--- src/rtl/bound_flasher_ctrl.sv ---
// Bound-flasher sequencing controller: owns the counter register and phase FSM,
// steers the external next-counter generator and drives the lamp thermometer.
module bound_flasher_ctrl #(
   parameter int WIDTH     = 5,
   parameter int NUM_LAMPS = 16,
   parameter int B_TOP     = 16,
   parameter int B_MID     = 5,
   parameter int B_UP2     = 11,
   parameter int B_UP3     = 6
) (
   input  logic                 clk,
   input  logic                 rst,
   input  logic                 flick,
   input  logic                 abort,
   input  logic [WIDTH-1:0]     counter_n,
   output logic [WIDTH-1:0]     counter,
   output logic [1:0]           count_state,
   output logic [WIDTH-1:0]     counter_load,
   output logic                 counter_load_en,
   output logic [NUM_LAMPS-1:0] lamp,
   output logic                 busy
);

   typedef enum logic [2:0] {
      S_IDLE, S_UP1, S_DOWN1, S_UP2, S_DOWN2, S_UP3, S_DOWN3
   } state_t;

   localparam logic [1:0] CS_INIT = 2'b00;
   localparam logic [1:0] CS_UP   = 2'b01;
   localparam logic [1:0] CS_DOWN = 2'b10;

   state_t           r_state;
   state_t           w_state_n;
   logic [WIDTH-1:0] r_counter;

   always_ff @(posedge clk) begin
      if (rst) begin
         r_state   <= S_IDLE;
         r_counter <= '0;
      end else begin
         r_state   <= w_state_n;
         r_counter <= counter_n;
      end
   end

   // Bounds are tested on counter_n so the state flips on the edge the
   // register lands on the bound; direction reverses on the following cycle.
   always_comb begin
      w_state_n       = r_state;
      count_state     = CS_INIT;
      counter_load    = '0;
      counter_load_en = 1'b0;
      case (r_state)
         S_IDLE: begin
            count_state = CS_INIT;
            if (flick) w_state_n = S_UP1;
         end
         S_UP1: begin
            count_state = CS_UP;
            if (counter_n == WIDTH'(B_TOP)) w_state_n = S_DOWN1;
         end
         S_DOWN1: begin
            count_state = CS_DOWN;
            if (counter_n == WIDTH'(B_MID)) w_state_n = flick ? S_UP1 : S_UP2;
         end
         S_UP2: begin
            count_state = CS_UP;
            if (counter_n == WIDTH'(B_UP2)) w_state_n = S_DOWN2;
         end
         S_DOWN2: begin
            count_state = CS_DOWN;
            if (counter_n == '0) w_state_n = flick ? S_UP2 : S_UP3;
         end
         S_UP3: begin
            count_state = CS_UP;
            if (counter_n == WIDTH'(B_UP3)) w_state_n = S_DOWN3;
         end
         S_DOWN3: begin
            count_state = CS_DOWN;
            if (counter_n == '0) w_state_n = S_IDLE;
         end
         default: w_state_n = S_IDLE;
      endcase
      if (abort) begin
         counter_load_en = 1'b1;
         counter_load    = '0;
         w_state_n       = S_IDLE;
      end
   end

   genvar gi;
   generate
      for (gi = 0; gi < NUM_LAMPS; gi++) begin : g_lamp
         assign lamp[gi] = (r_counter > WIDTH'(gi));
      end
   endgenerate

   assign counter = r_counter;
   assign busy    = (r_state != S_IDLE);

endmodule
--- config.mk ---
export PLATFORM = ihp-sg13g2
export DESIGN_NAME = bound_flasher_ctrl
export DESIGN_NICKNAME = d
export VERILOG_FILES = /design/src/rtl/bound_flasher_ctrl.sv
export SDC_FILE = /design/constraint.sdc
export NUM_CORES = 1
export LEC_CHECK = 0
export BUFFER_PORTS_ARGS = -buffer_cell sg13g2_buf_2
export CAP_MARGIN = 10
export CORE_AREA = 35 35 98 101
export DETAILED_ROUTE_END_ITERATION = 6
export DIE_AREA = 0 0 133 136
export HOLD_SLACK_MARGIN = 0.15
export PLACE_DENSITY = 0.58
export SYNTH_ARGS = -nofsm -noshare
export SYNTH_HDL_FRONTEND = slang
export SYNTH_SLANG_ARGS = --single-unit
--- constraint.sdc ---
create_clock -name clk -period 1.4 [get_ports clk]
set_input_delay 0.21 -clock clk [delete_from_list [all_inputs] [get_ports clk]]
set_output_delay 0.21 -clock clk [all_outputs]
set_load 0.01 [all_outputs]
--- ihp-sg13g2_excerpts/config.mk ---
# Excerpt of ihp-sg13g2/config.mk
# The design's config.mk overrides what is set with ?=.
export DONT_USE_CELLS += \
sg13g2_lgcp_1 \
sg13g2_sighold \
sg13g2_slgcp_1 \
sg13g2_dfrbp_2
export CORE_MARGIN ?= 17.5
export PLACE_DENSITY ?= 0.65
export MIN_ROUTING_LAYER    ?= Metal2
export MAX_ROUTING_LAYER    ?= Metal5
--- ihp-sg13g2_excerpts/tech.lef ---
# Excerpt of ihp-sg13g2/lef/sg13g2_tech.lef
LAYER Metal1
  TYPE ROUTING ;
  DIRECTION HORIZONTAL ;
  PITCH 0.42 ;
  WIDTH 0.16 ;
END Metal1
LAYER Metal2
  TYPE ROUTING ;
  DIRECTION VERTICAL ;
  PITCH 0.48 ;
  WIDTH 0.20 ;
END Metal2
LAYER Metal3
  TYPE ROUTING ;
  DIRECTION HORIZONTAL ;
  PITCH 0.42 ;
  WIDTH 0.20 ;
END Metal3
LAYER Metal4
  TYPE ROUTING ;
  DIRECTION VERTICAL ;
  PITCH 0.48 ;
  WIDTH 0.20 ;
END Metal4
LAYER Metal5
  TYPE ROUTING ;
  DIRECTION HORIZONTAL ;
  PITCH 0.42 ;
  WIDTH 0.20 ;
END Metal5
# Excerpt of ihp-sg13g2/lef/sg13g2_stdcell.lef
SITE CoreSite
  CLASS CORE ;
  SIZE 0.48 BY 3.78 ;
END CoreSite
--- ihp-sg13g2_excerpts/setRC.tcl ---
# Excerpt of ihp-sg13g2/setRC.tcl
# kohm/um and pF/um, for estimates until the routed wires are extracted.
set_layer_rc -layer Metal2 -resistance 2.53519E-03 -capacitance 1.69121E-04
set_layer_rc -layer Metal3 -resistance 1.54329E-03 -capacitance 1.82832E-04
set_layer_rc -layer Metal4 -resistance 6.31424E-04 -capacitance 1.66454E-04
set_layer_rc -layer Metal5 -resistance 6.84051E-04 -capacitance 8.57431E-05
set_wire_rc -signal -resistance 2.07259E-03 -capacitance 1.73072E-04
set_wire_rc -clock -resistance 2.48603E-03 -capacitance 1.44812E-04
--- ihp-sg13g2_excerpts/cells.lib ---
/* An excerpt, not the whole library; the values are those that the flow read. It holds, for a
   selection of cell families, the type with the most instances after synthesis of the first run. It
   also covers part of the worst setup path after synthesis of the first run. Some of that path's
   arcs have their delay table, in full. Other cells, attributes and tables are omitted. */
/* ihp-sg13g2/lib/sg13g2_stdcell_typ_1p20V_25C.lib */
library (sg13g2_stdcell_typ_1p20V_25C) {
  delay_model : table_lookup;
  capacitive_load_unit (1,pf);
  leakage_power_unit : "1pW";
  time_unit : "1ns";
  voltage_unit : "1V";
  nom_temperature : 25;
  nom_voltage : 1.2;
  operating_conditions (sg13g2_stdcell_typ_1p20V_25C) {
    process : 1;
    temperature : 25;
    voltage : 1.2;
  }
  lu_table_template (TIMING_DELAY_7x7ds1) {
    variable_1 : input_net_transition;
    variable_2 : total_output_net_capacitance;
  }
  cell (sg13g2_a21o_1) {
    area : 12.7008;
    cell_leakage_power : 158.296;
    pin (X) {
      direction : "output";
      function : "((A1*A2)+B1)";
      max_capacitance : 0.3;
    }
    pin (A1) {
      direction : "input";
      capacitance : 0.00271758;
      rise_capacitance : 0.00270998;
      fall_capacitance : 0.00272519;
    }
    pin (A2) {
      direction : "input";
      capacitance : 0.00280734;
      rise_capacitance : 0.00285139;
      fall_capacitance : 0.00276328;
    }
    pin (B1) {
      direction : "input";
      capacitance : 0.00263163;
      rise_capacitance : 0.00269596;
      fall_capacitance : 0.00256731;
    }
  }
  cell (sg13g2_buf_1) {
    area : 7.2576;
    cell_leakage_power : 110.317;
    pin (X) {
      direction : "output";
      function : "A";
      max_capacitance : 0.3;
    }
    pin (A) {
      direction : "input";
      capacitance : 0.00226339;
      rise_capacitance : 0.00229273;
      fall_capacitance : 0.00223405;
    }
  }
  cell (sg13g2_dfrbpq_1) {
    area : 48.9888;
    cell_leakage_power : 510.516;
    pin (Q) {
      direction : "output";
      function : "IQ";
      max_capacitance : 0.3;
      timing () {
        related_pin : "CLK";
        timing_sense : non_unate;
        timing_type : rising_edge;
        cell_fall (TIMING_DELAY_7x7ds1) {
          index_1 ("0.0186, 0.0966, 0.174, 0.3294, 0.6408, 1.263, 2.5074");
          index_2 ("0.001, 0.0234, 0.039, 0.0648, 0.108, 0.18, 0.3");
          values ( \
            "0.154285, 0.209118, 0.243731, 0.300859, 0.396453, 0.555453, 0.820278", \
            "0.191894, 0.246853, 0.281603, 0.338701, 0.434144, 0.593605, 0.857955", \
            "0.217177, 0.272107, 0.306819, 0.363899, 0.459339, 0.618299, 0.883161", \
            "0.253708, 0.308658, 0.343414, 0.400468, 0.495945, 0.654813, 0.919667", \
            "0.304544, 0.359502, 0.394272, 0.451322, 0.546755, 0.705678, 0.97054", \
            "0.373717, 0.428682, 0.463415, 0.520528, 0.615938, 0.774976, 1.03977", \
            "0.460282, 0.51517, 0.549932, 0.607023, 0.702482, 0.861511, 1.12629" \
          );
        }
      }
    }
    pin (CLK) {
      direction : "input";
      capacitance : 0.00276968;
      rise_capacitance : 0.00296935;
      fall_capacitance : 0.00253673;
    }
    pin (D) {
      direction : "input";
      capacitance : 0.00141962;
      rise_capacitance : 0.00140953;
      fall_capacitance : 0.00142972;
    }
    pin (RESET_B) {
      direction : "input";
      capacitance : 0.00508666;
      rise_capacitance : 0.00509659;
      fall_capacitance : 0.00507838;
    }
    ff (IQ,IQN) {
      clear : "RESET_B'";
      clocked_on : "CLK";
      next_state : "D";
    }
  }
  cell (sg13g2_nor2_1) {
    area : 7.2576;
    cell_leakage_power : 82.9235;
    pin (Y) {
      direction : "output";
      function : "!(A+B)";
      max_capacitance : 0.3;
    }
    pin (A) {
      direction : "input";
      capacitance : 0.00304068;
      rise_capacitance : 0.00301218;
      fall_capacitance : 0.00306918;
    }
    pin (B) {
      direction : "input";
      capacitance : 0.00291906;
      rise_capacitance : 0.00299277;
      fall_capacitance : 0.00284534;
    }
  }
  cell (sg13g2_or2_1) {
    area : 9.072;
    cell_leakage_power : 114.895;
    pin (X) {
      direction : "output";
      function : "(A+B)";
      max_capacitance : 0.3;
      timing () {
        related_pin : "A";
        timing_sense : positive_unate;
        timing_type : combinational;
        cell_fall (TIMING_DELAY_7x7ds1) {
          index_1 ("0.0186, 0.0966, 0.174, 0.3294, 0.6408, 1.263, 2.5074");
          index_2 ("0.001, 0.0234, 0.039, 0.0648, 0.108, 0.18, 0.3");
          values ( \
            "0.0927283, 0.157376, 0.193404, 0.251186, 0.347438, 0.507274, 0.773598", \
            "0.122088, 0.187558, 0.223618, 0.281505, 0.377676, 0.537585, 0.803749", \
            "0.142595, 0.209748, 0.246085, 0.304107, 0.400403, 0.56034, 0.826462", \
            "0.172335, 0.242905, 0.279786, 0.338107, 0.434607, 0.594686, 0.861024", \
            "0.213307, 0.291009, 0.328787, 0.387454, 0.484162, 0.64445, 0.910705", \
            "0.26711, 0.357022, 0.396859, 0.456482, 0.553222, 0.713341, 0.979829", \
            "0.336375, 0.446058, 0.490839, 0.553883, 0.653295, 0.813734, 1.08136" \
          );
        }
      }
    }
    pin (A) {
      direction : "input";
      capacitance : 0.00246875;
      rise_capacitance : 0.0024593;
      fall_capacitance : 0.00247819;
    }
    pin (B) {
      direction : "input";
      capacitance : 0.00229712;
      rise_capacitance : 0.00234896;
      fall_capacitance : 0.00224527;
    }
  }
}
* Word level (Yosys, flattened, before mapping)
Cells that the tools add are included. Widths: inputs -> output; s select.
Storage, ports and cells: register bits 8, latch bits 0, memory bits (writable) 0, memory bits (read-only) 0, output and inout bits 30, logic and storage cells 54, memories 0
Cells by class: $add $sub $neg 0, multiply operators 0, div/mod/pow operators 0, $lt $le $gt $ge 16, equality and inequality tests 17, shifts and indexed selects 0, multiplexer cells 12, bitwise gates (word level) 0, reductions and logical operators 7
Operator list (number):
- $gt 5x4->1 const B | 8
- $mux 3 | 8
- $pmux 3 s7 | 1
- $gt 5x3->1 const B | 4
- $ne 2x2->1 const B | 7
- $eq 5x3->1 const B | 2
- $gt 5x1->1 const B | 2
- $gt 5x2->1 const B | 2
- $eq 3x3->1 const B | 3
- $reduce_and 7->1 | 1
- $eq 3x2->1 const B | 2
- $reduce_or 3->1 | 2
- $eq 5x4->1 const B | 1
- $eq 5x5->1 const B | 1
- $logic_not 5->1 | 1
- $pmux 2 s2 | 1
- $eq 3x1->1 const B | 1
- $logic_not 3->1 | 1
- $reduce_bool 3->1 | 1
- $mux 2 | 1
- $reduce_or 2->1 | 1
- $mux 1 | 1

* Depth between registers and ports, before layout
Gate-level depths: netlist of the first run.
depth in word-level cells 3, mapped depth 6

* Worst setup path after synthesis of the first run
OpenSTA, ideal clock, no wires.
path kind reg-to-output, start register r_counter[4] (netlist: counter[4]), end output lamp[0], arrival 0.710 ns, data required time 1.190 ns, slack 0.480 ns, cell stages (with the launch flop) 5, path through dfrbpq_1 -> or2_1 -> nor2_1 -> inv_1 -> or2_1
On the way: word-level cells in the longest chain between the ends 1
RTL lines:
- start, declared | line 34 | logic [WIDTH-1:0] r_counter;
- start signal, assigned | line 42 | r_counter <= counter_n;
- $gt 5x1->1 | line 94 | assign lamp[gi] = (r_counter > WIDTH'(gi));
- end, declared | line 20 | output logic [NUM_LAMPS-1:0] lamp,
No other way between the ends.

* Worst setup path after layout of the first run
start register r_counter[3] (netlist: counter[3]), end output lamp[0]
Same word-level chain as after synthesis.

* The excerpt's cells in the synthesized netlist of the first run
Cells by type:
- nor2_1 | number 11, area 79.8 µm²
- dfrbpq_1 | number 8, area 391.9 µm²
- a21o_1 | number 8, area 101.6 µm²
- or2_1 | number 7, area 63.5 µm²
- buf_1 | number 7, area 50.8 µm²
- other types (22) | number 59, area 591.4 µm²
- all cells | number 100, area 1279.0 µm²

* Worst setup path after synthesis of the first run, arc by arc
OpenSTA, ideal clock, no wires.
Start of the path: path kind reg-to-output, clock arrival at the launching flip-flop 0.0000 ns
Arc by arc:
- dfrbpq_1 | timing arc CLK->Q, edges rise->fall, input slew 0.0000 ns, output load 0.0294 pF, arc delay 0.2133 ns
- or2_1 | timing arc A->X, edges fall->fall, input slew 0.0964 ns, output load 0.0202 pF, arc delay 0.1781 ns
- nor2_1 | timing arc B->Y, edges fall->rise, input slew 0.0780 ns, output load 0.0090 pF, arc delay 0.1035 ns
- inv_1 | timing arc A->Y, edges rise->fall, input slew 0.1003 ns, output load 0.0125 pF, arc delay 0.0808 ns
- or2_1 | timing arc A->X, edges fall->fall, input slew 0.0585 ns, output load 0.0100 pF, arc delay 0.1339 ns
End of the path: arrival 0.7096 ns, data required time 1.1900 ns, slack 0.4804 ns

==> results.cfg, run 1 <==
[floorplanning]
coreArea_um2 = 3800
nWellTaps = 0
dieArea_um2 = 18100
die_h_um = 136
die_w_um = 133
row_count = 16
start_util = 0.336
ios = 39

[finish]
multi_input_area_um2 = 740
seq_area_um2 = 392
drive_gt1_frac = 0.298
nFillCells = 259
finalInstanceArea_um2 = 1610
fin_cells = 141
n_antenna_cell = 0
nNetsFinal = 152
syn2layout_area_growth_pct = 26.0

[grt]
grt_pass1_vias = 774
grt_overflow_total = 0
track_usage = 0.0265
grt_pass1_wl_um = 5130
antenna_found_initial = 0
grt_max_degree = 9

[power_and_ir_drop]
clkPwrFrac = 0.160
cellInternalPower_mw = 0.422
power.total_mw = 0.549
pwr-share-comb = 0.240
p_seq_frac = 0.600
ir_drop_uv = 2550
power.density_nw_per_um2 = 341
leakagePower_nw = 142
switching_share = 0.230
switchingPower_mw = 0.126

[sta]
finalSetupViolCount = 0
worstMarginPinSlew_ns = 0.176
max_freq_ghz = 0.901
finalHoldViolations = 0
post-route-period-util = 0.793
layout_setup_ws_ns = 0.290
slew_headroom = 0.930
fin_skew_ns = 0.0000337
drv_fanout = 0
setup-tns-final_ns = 0
fin_crit_ns = 1.11
slew_violations = 0
rsz0062_at_grt = no

[synth]
yosysMostFrequentCell = nor2_1
yosys-top-cells-area = dfrbpq_1 31%, a21o_1 7.9%, nor2_1 6.2%
synth_flop_cell = dfrbpq_1
synth_seq_cells = 8
yosysSeqAreaShare = 0.306
synth_area_per_cell_um2 = 12.8
yosysTopAreaCellShare = 0.306
netlist_instances = 100
synthTopCellsByCount = 11 x nor2_1, 8 x a21o_1, 8 x dfrbpq_1
netlist-cell-type-count = 27
yosys_warnings = 1
yosys.area.top_type = dfrbpq_1
syn_area_um2 = 1280

[detailed_routing]
num_vias = 754
metal3WireLength_um = 1680
post_drt_wl_per_cell_um = 25.4
drt-total-wl_um = 3590
metal2Wirelength_um = 1890
drc = 0
first_iter_violations = 43
drtPass1Iterations = 4
dr_wl_metal4_um = 20
vias_per_cell = 5.35
ant_nets = 0

[placement]
place_ws_ns = 0.314
dp_hpwl_um = 3120
dpl-instance-area_um2 = 1580
io_buffers = 33
gp_congestion = 0.518
place_inst = 138

[clock_tree]
clock-root-buffer = buf_2
htreeDepth = 1
clock_path_buffers = 2
postCtsSetupRepairBufs = 0
numCtsBuffers = 3
cts.sinks = 8
path_clk_slew_ns = 0.04
cts_resized = 0
clk_latency_ns = 0.15
cts_tree = done
postCtsHoldBufs = 0

[outcome]
outcome = completed

[worst_setup_path]
cp_max_fo = 6
start_kind = flop
cp_data_required_time_ns = 1.19
endpoint_kind = output pin
worst_r2r_startpoint = r_state[0]$_SDFFE_PP0P_
critPathLaunch = counter[3]$_SDFF_PP0_
arrival_ns = 0.90
critPathKind = flop to output pin

[flow_run]
maxCapViolCount = 0

[min_path]
min_from = rst
hp-class = primary input to flop
==> layout make-up <==
| cell class | instances | area share |
|---|---|---|
| Tie cell | 13 | 0.0586 |
| Inverter | 5 | 0.0214 |
| Clock buffer | 3 | 0.0169 |
| Timing Repair Buffer | 36 | 0.200 |
| Multi-Input combinational cell | 76 | 0.459 |
| Sequential cell | 8 | 0.243 |
==> critical path, stage by stage, from the launching register on <==
cell and delay, ns:
dfrbpq_1 0.22, or2_1 0.16, nor2_1 0.11, inv_1 0.06, or2_1 0.11, buf_2 0.09
==> power by group through the flow <==
stage / clock network, mW / logic (mW) / registers [mW]
floorplan: 0 / 0.0747 / 0.332
global placement: 0 / 0.134 / 0.333
detailed placement: 0 / 0.134 / 0.333
CTS: 0.0898 / 0.135 / 0.329
global route: 0.100 / 0.148 / 0.330
finish: 0.0877 / 0.132 / 0.329
==> path summary, 6_finish.rpt <==
path	endpoint	slack [ns]	depth (start not counted)
setup / recovery	lamp[0]	0.29	5
hold / removal	counter[4]$_SDFF_PP0_	0.21	2
setup reg to reg	r_state[1]$_SDFFE_PP0P_	0.30	6
hold reg to reg	r_state[1]$_SDFFE_PP0P_	0.41	2
==> flip-flops by register name, summed over array words and instances, names as in the netlist <==
register / cells
counter: 5
r_state: 3
==> cells in the final DEF, fill, tap and decap left out <==
cell type | synthesis | layout
buf_2 | 0 | 37
or2_1 | 7 | 7
dfrbpq_1 | 8 | 8
nand2_1 | 7 | 7
a21oi_1 | 3 | 3
nor3_2 | 1 | 1
inv_4 | 1 | 1
and3_1 | 1 | 1
or3_1 | 1 | 1
inv_1 | 3 | 3
tielo | 1 | 5
nand4_1 | 1 | 1
buf_1 | 7 | 2
and2_1 | 5 | 5
nor3_1 | 3 | 3
a221oi_1 | 3 | 3
mux2_1 | 1 | 1
nor2b_2 | 2 | 2
nand2b_1 | 5 | 5
nand3_1 | 4 | 4
o21ai_1 | 4 | 4
tiehi | 1 | 8
a21o_1 | 8 | 8
inv_2 | 1 | 1
nor2_1 | 11 | 11
a22oi_1 | 3 | 3
nor2b_1 | 6 | 6
==> routing by layer <==
layer / vias to the layer above / GRT usage / share of wire
Metal5: - / 0 / 0
Metal3: 7 / 0.0405 / 0.47
Metal2: 340 / 0.0687 / 0.53
Metal1: 407 / - / -
Metal4: 0 / 0 / 0.0056
==> kinds of logic after synthesis <==
family | synth area share
AO/OA/AOI/OAI | 0.189
buffers and inverters | 0.104
flip-flops | 0.306
multiplexers | 0.0142
other | 0.0113
AND/OR/NAND/NOR | 0.376
==> per-stage QoR <==
step	util	hold WS [ns]
after detailed placement	0.417	0.371
after global placement	0.417	0.377
after CTS	0.424	0.208
final	0.424	0.209
after global routing	0.424	0.207
after floorplan	-	0.263
Power figures use the tool's default switching activity.
==> inputs of run 2 (changes only) <==
Clock period 1.4 ns to 1.1 ns, I/O delays scaled along.
==> results.cfg, run 2 (same netlist as run 1, synthesis figures left out) <==
[detailed_routing]
num_vias = 767
drc = 0
post_drt_wl_per_cell_um = 25.6
drt-total-wl_um = 3680
ant_nets = 0
first_iter_violations = 34
drtPass1Iterations = 4
vias_per_cell = 5.33

[flow_run]
maxCapViolCount = 0

[sta]
post-route-period-util = 0.933
finalHoldViolations = 0
worstMarginPinSlew_ns = 0.187
drv_fanout = 0
fin_skew_ns = 0.0000229
rsz0062_at_grt = no
layout_setup_ws_ns = 0.0737
fin_crit_ns = 1.03
finalSetupViolCount = 0
slew_violations = 0
max_freq_ghz = 0.974
setup-tns-final_ns = 0
slew_headroom = 0.925

[clock_tree]
postCtsHoldBufs = 0
cts_tree = done
htreeDepth = 1
clock_path_buffers = 2
numCtsBuffers = 3
path_clk_slew_ns = 0.04
cts.sinks = 8
clock-root-buffer = buf_2
clk_latency_ns = 0.15

[floorplanning]
die_w_um = 133
coreArea_um2 = 3800
ios = 39
die_h_um = 136
start_util = 0.336
nWellTaps = 0
row_count = 16
dieArea_um2 = 18100

[placement]
gp_congestion = 0.534
place_ws_ns = 0.0962
io_buffers = 33
dp_hpwl_um = 3230

[worst_setup_path]
crit_chain = and2_1 -> a21o_1 -> and2_1 -> buf_2
slowest_stage = dfrbpq_1
endpoint_kind = output pin
cp_slowest_stage_delay_ns = 0.27
arrival_ns = 0.86
cp_max_fo = 8
cp_data_required_time_ns = 0.94
crit_top_cell = and2_1
crit_family = flip-flops
worstPathBufferInverterCount = 1
critPathKind = flop to output pin
start_kind = flop

[grt]
grt_pass1_wl_um = 5340
grt_pass1_vias = 762
grt_max_degree = 9
grt_overflow_total = 0
antenna_found_initial = 0
track_usage = 0.0275

[finish]
largest_reg_flops = 5
n_antenna_cell = 0
nFillCells = 257
mostFrequentLayoutCell = buf_2
nNetsFinal = 155
multi_input_area_um2 = 744
drive_gt1_frac = 0.292
seq_area_um2 = 392
syn2layout_area_growth_pct = 27.8
layout.cells.most_common_list = 36 x buf_2, 10 x nor2_1, 8 x a21o_1, 8 x dfrbpq_1, 8 x tiehi

[outcome]
outcome = completed

[power_and_ir_drop]
leakagePower_nw = 140
power.density_nw_per_um2 = 430
ir_drop_uv = 3590

[min_path]
hp-class = primary input to flop
## run 2: cell types whose count changed in the layout (fill, tap and decap cells not counted)
| cell | delta |
|---|---|
| buf_1 | +4 |
| buf_2 | -1 |
| nor2_1 | -1 |
| nor2_2 | +1 |
## run 2: worst paths after layout
path                                 from                      end  slack [ns]  cells past startpoint
setup / recovery    counter[2]$_SDFF_PP0_                 lamp[14]        0.07                      4
hold / removal                        rst    counter[4]$_SDFF_PP0_        0.17                      2
setup reg to reg  r_state[1]$_SDFFE_PP0P_  r_state[0]$_SDFFE_PP0P_        0.11                      5
hold reg to reg   r_state[1]$_SDFFE_PP0P_  r_state[1]$_SDFFE_PP0P_        0.40                      2
## run 2: final cells by class
cell class / count / share of cell area
Clock buffer: 3 / 0.0166
Inverter: 5 / 0.0211
Multi-Input combinational cell: 76 / 0.455
Sequential cell: 8 / 0.240
Tie cell: 13 / 0.0577
Timing Repair Buffer: 39 / 0.210
## run 2: routing by layer
| metal | global-route usage | wire length, µm | vias to the layer above |
|---|---|---|---|
| Metal1 | - | - | 412 |
| Metal2 | 0.0697 | 1890 | 337 |
| Metal3 | 0.0432 | 1730 | 16 |
| Metal4 | 0 | 66 | 2 |
| Metal5 | 0 | 1 | - |
## run 2: worst register-to-register path, stage by stage, from the launching register on
cell	delay, ns
dfrbpq_1	0.25
and2_1	0.13
a22oi_1	0.07
or3_1	0.16
a221oi_1	0.16
a21o_1	0.10
## run 2: report_power, final
part,total [mW],switching (mW),internal (mW)
combinational,0.176,0.0964,0.0792
sequential,0.418,0.0114,0.406
clock,0.109,0.0552,0.0537
## run 2: what timing repair did
action                                  4_1_cts  5_1_grt
gates resized for setup                       0        1
endpoints found under the setup margin        0        1
setup buffers                                 0        1
## run 2: metrics by stage
stage               utilization  power [mW]  cell area (µm²)  cells  hold slack (ns)
finish                    0.430       0.703             1630    144            0.168
global route              0.430       0.732             1630    144            0.163
CTS                       0.427       0.705             1620    143            0.164
detailed placement        0.420       0.597             1600    140            0.324
global placement          0.420       0.596             1600    140            0.327
floorplan                     -       0.518             1360    111            0.218
==> inputs of run 3 (changes only) <==
Settings changed: RECOVER_POWER set to 100.
==> results.cfg, run 3 (same netlist as run 1, synthesis figures left out) <==
[detailed_routing]
vias_per_cell = 5.26
first_iter_violations = 30
drc = 0
dr_wl_metal4_um = 78
ant_nets = 0
drtPass1Iterations = 4
num_vias = 757
metal2Wirelength_um = 1840
topRoutingLayerUsed = Metal4
post_drt_wl_per_cell_um = 25.2
drt-total-wl_um = 3630
metal3WireLength_um = 1710

[worst_setup_path]
start_kind = flop
critPathKind = flop to output pin
critPathLaunch = counter[2]$_SDFF_PP0_
cp_max_fo = 8
arrival_ns = 0.85
worst_r2r_startpoint = r_state[1]$_SDFFE_PP0P_
endpoint_kind = output pin
cp_data_required_time_ns = 0.94

[sta]
finalHoldViolations = 0
setup-tns-final_ns = 0
hold_ws_ns = 0.168
worstMarginPinSlew_ns = 0.188
fin_crit_ns = 1.02
fin_skew_ns = 0.0000229
drv_fanout = 0
layout_setup_ws_ns = 0.0811
slew_headroom = 0.925
finalSetupViolCount = 0
max_freq_ghz = 0.981
rsz0062_at_grt = no
post-route-period-util = 0.926
slew_violations = 0

[flow_run]
maxCapViolCount = 0

[outcome]
outcome = completed

[clock_tree]
clock_path_buffers = 2
cts.sinks = 8
postCtsHoldBufs = 0
htreeDepth = 1
numCtsBuffers = 3
path_clk_slew_ns = 0.04
cts_tree = done
clk_latency_ns = 0.15
clock-root-buffer = buf_2

[floorplanning]
start_util = 0.336
die_w_um = 133
coreArea_um2 = 3800
dieArea_um2 = 18100
die_h_um = 136
nWellTaps = 0
ios = 39
row_count = 16

[finish]
syn2layout_area_growth_pct = 24.0
largest_reg_flops = 5
nNetsFinal = 155
finalInstanceArea_um2 = 1590
post-route-util = 0.417
fin_cells = 144
layout.cells.most_common_list = 33 x buf_1, 10 x nor2_1, 9 x buf_2
drive_gt1_frac = 0.104
mostFrequentLayoutCell = buf_1
n_antenna_cell = 0

[placement]
place_inst = 140
gp_congestion = 0.534
place_ws_ns = 0.0962
dp_hpwl_um = 3230
dpl-instance-area_um2 = 1600
io_buffers = 33

[grt]
track_usage = 0.0275
grt_pass1_wl_um = 5340
grt_overflow_total = 0
grt_pass1_vias = 762
grt_max_degree = 9
antenna_found_initial = 0

[power_and_ir_drop]
power.total_mw = 0.687
power.density_nw_per_um2 = 433
ir_drop_uv = 2230
leakagePower_nw = 140

[min_path]
hp-class = primary input to flop
min_from = rst
[run 3: worst max-delay path, stage by stage, from the launching register on]
cell and delay [ns]:
dfrbpq_1 0.27, and2_1 0.15, a21o_1 0.12, and2_1 0.08, buf_2 0.09
[run 3: final cells by class]
| class | count | area, µm² |
|---|---|---|
| clock buffers | 3 | 27.2 |
| fillers | 268 | 2220 |
| inverters | 5 | 34.5 |
| multi-input cells | 76 | 744 |
| flip-flops and latches | 8 | 392 |
| tie cells | 13 | 94.3 |
| repair buffers | 39 | 294 |
[run 3: final timing paths]
kind,endpoint,slack (ns),depth (start not counted)
min,counter[4]$_SDFF_PP0_,0.17,2
max,lamp[14],0.08,4
max reg2reg,r_state[0]$_SDFFE_PP0P_,0.11,5
min reg2reg,r_state[1]$_SDFFE_PP0P_,0.40,2
[run 3: power by group]
group,total (mW),internal (mW),switching (mW)
Combinational,0.160,0.0667,0.0937
Clock,0.109,0.0537,0.0552
Sequential,0.417,0.406,0.0112
Total,0.687,0.527,0.160
[run 3: repair_timing]
| item | CTS | global route |
|---|---|---|
| setup buffers | 0 | 1 |
| gates resized for setup | 0 | 1 |
| setup endpoints to repair | 0 | 1 |
[run 3: metal layers]
layer   vias up  global-route usage
Metal5        -                   0
Metal4        0                   0
Metal3       15              0.0432
Metal2      328              0.0697
Metal1      414                   -
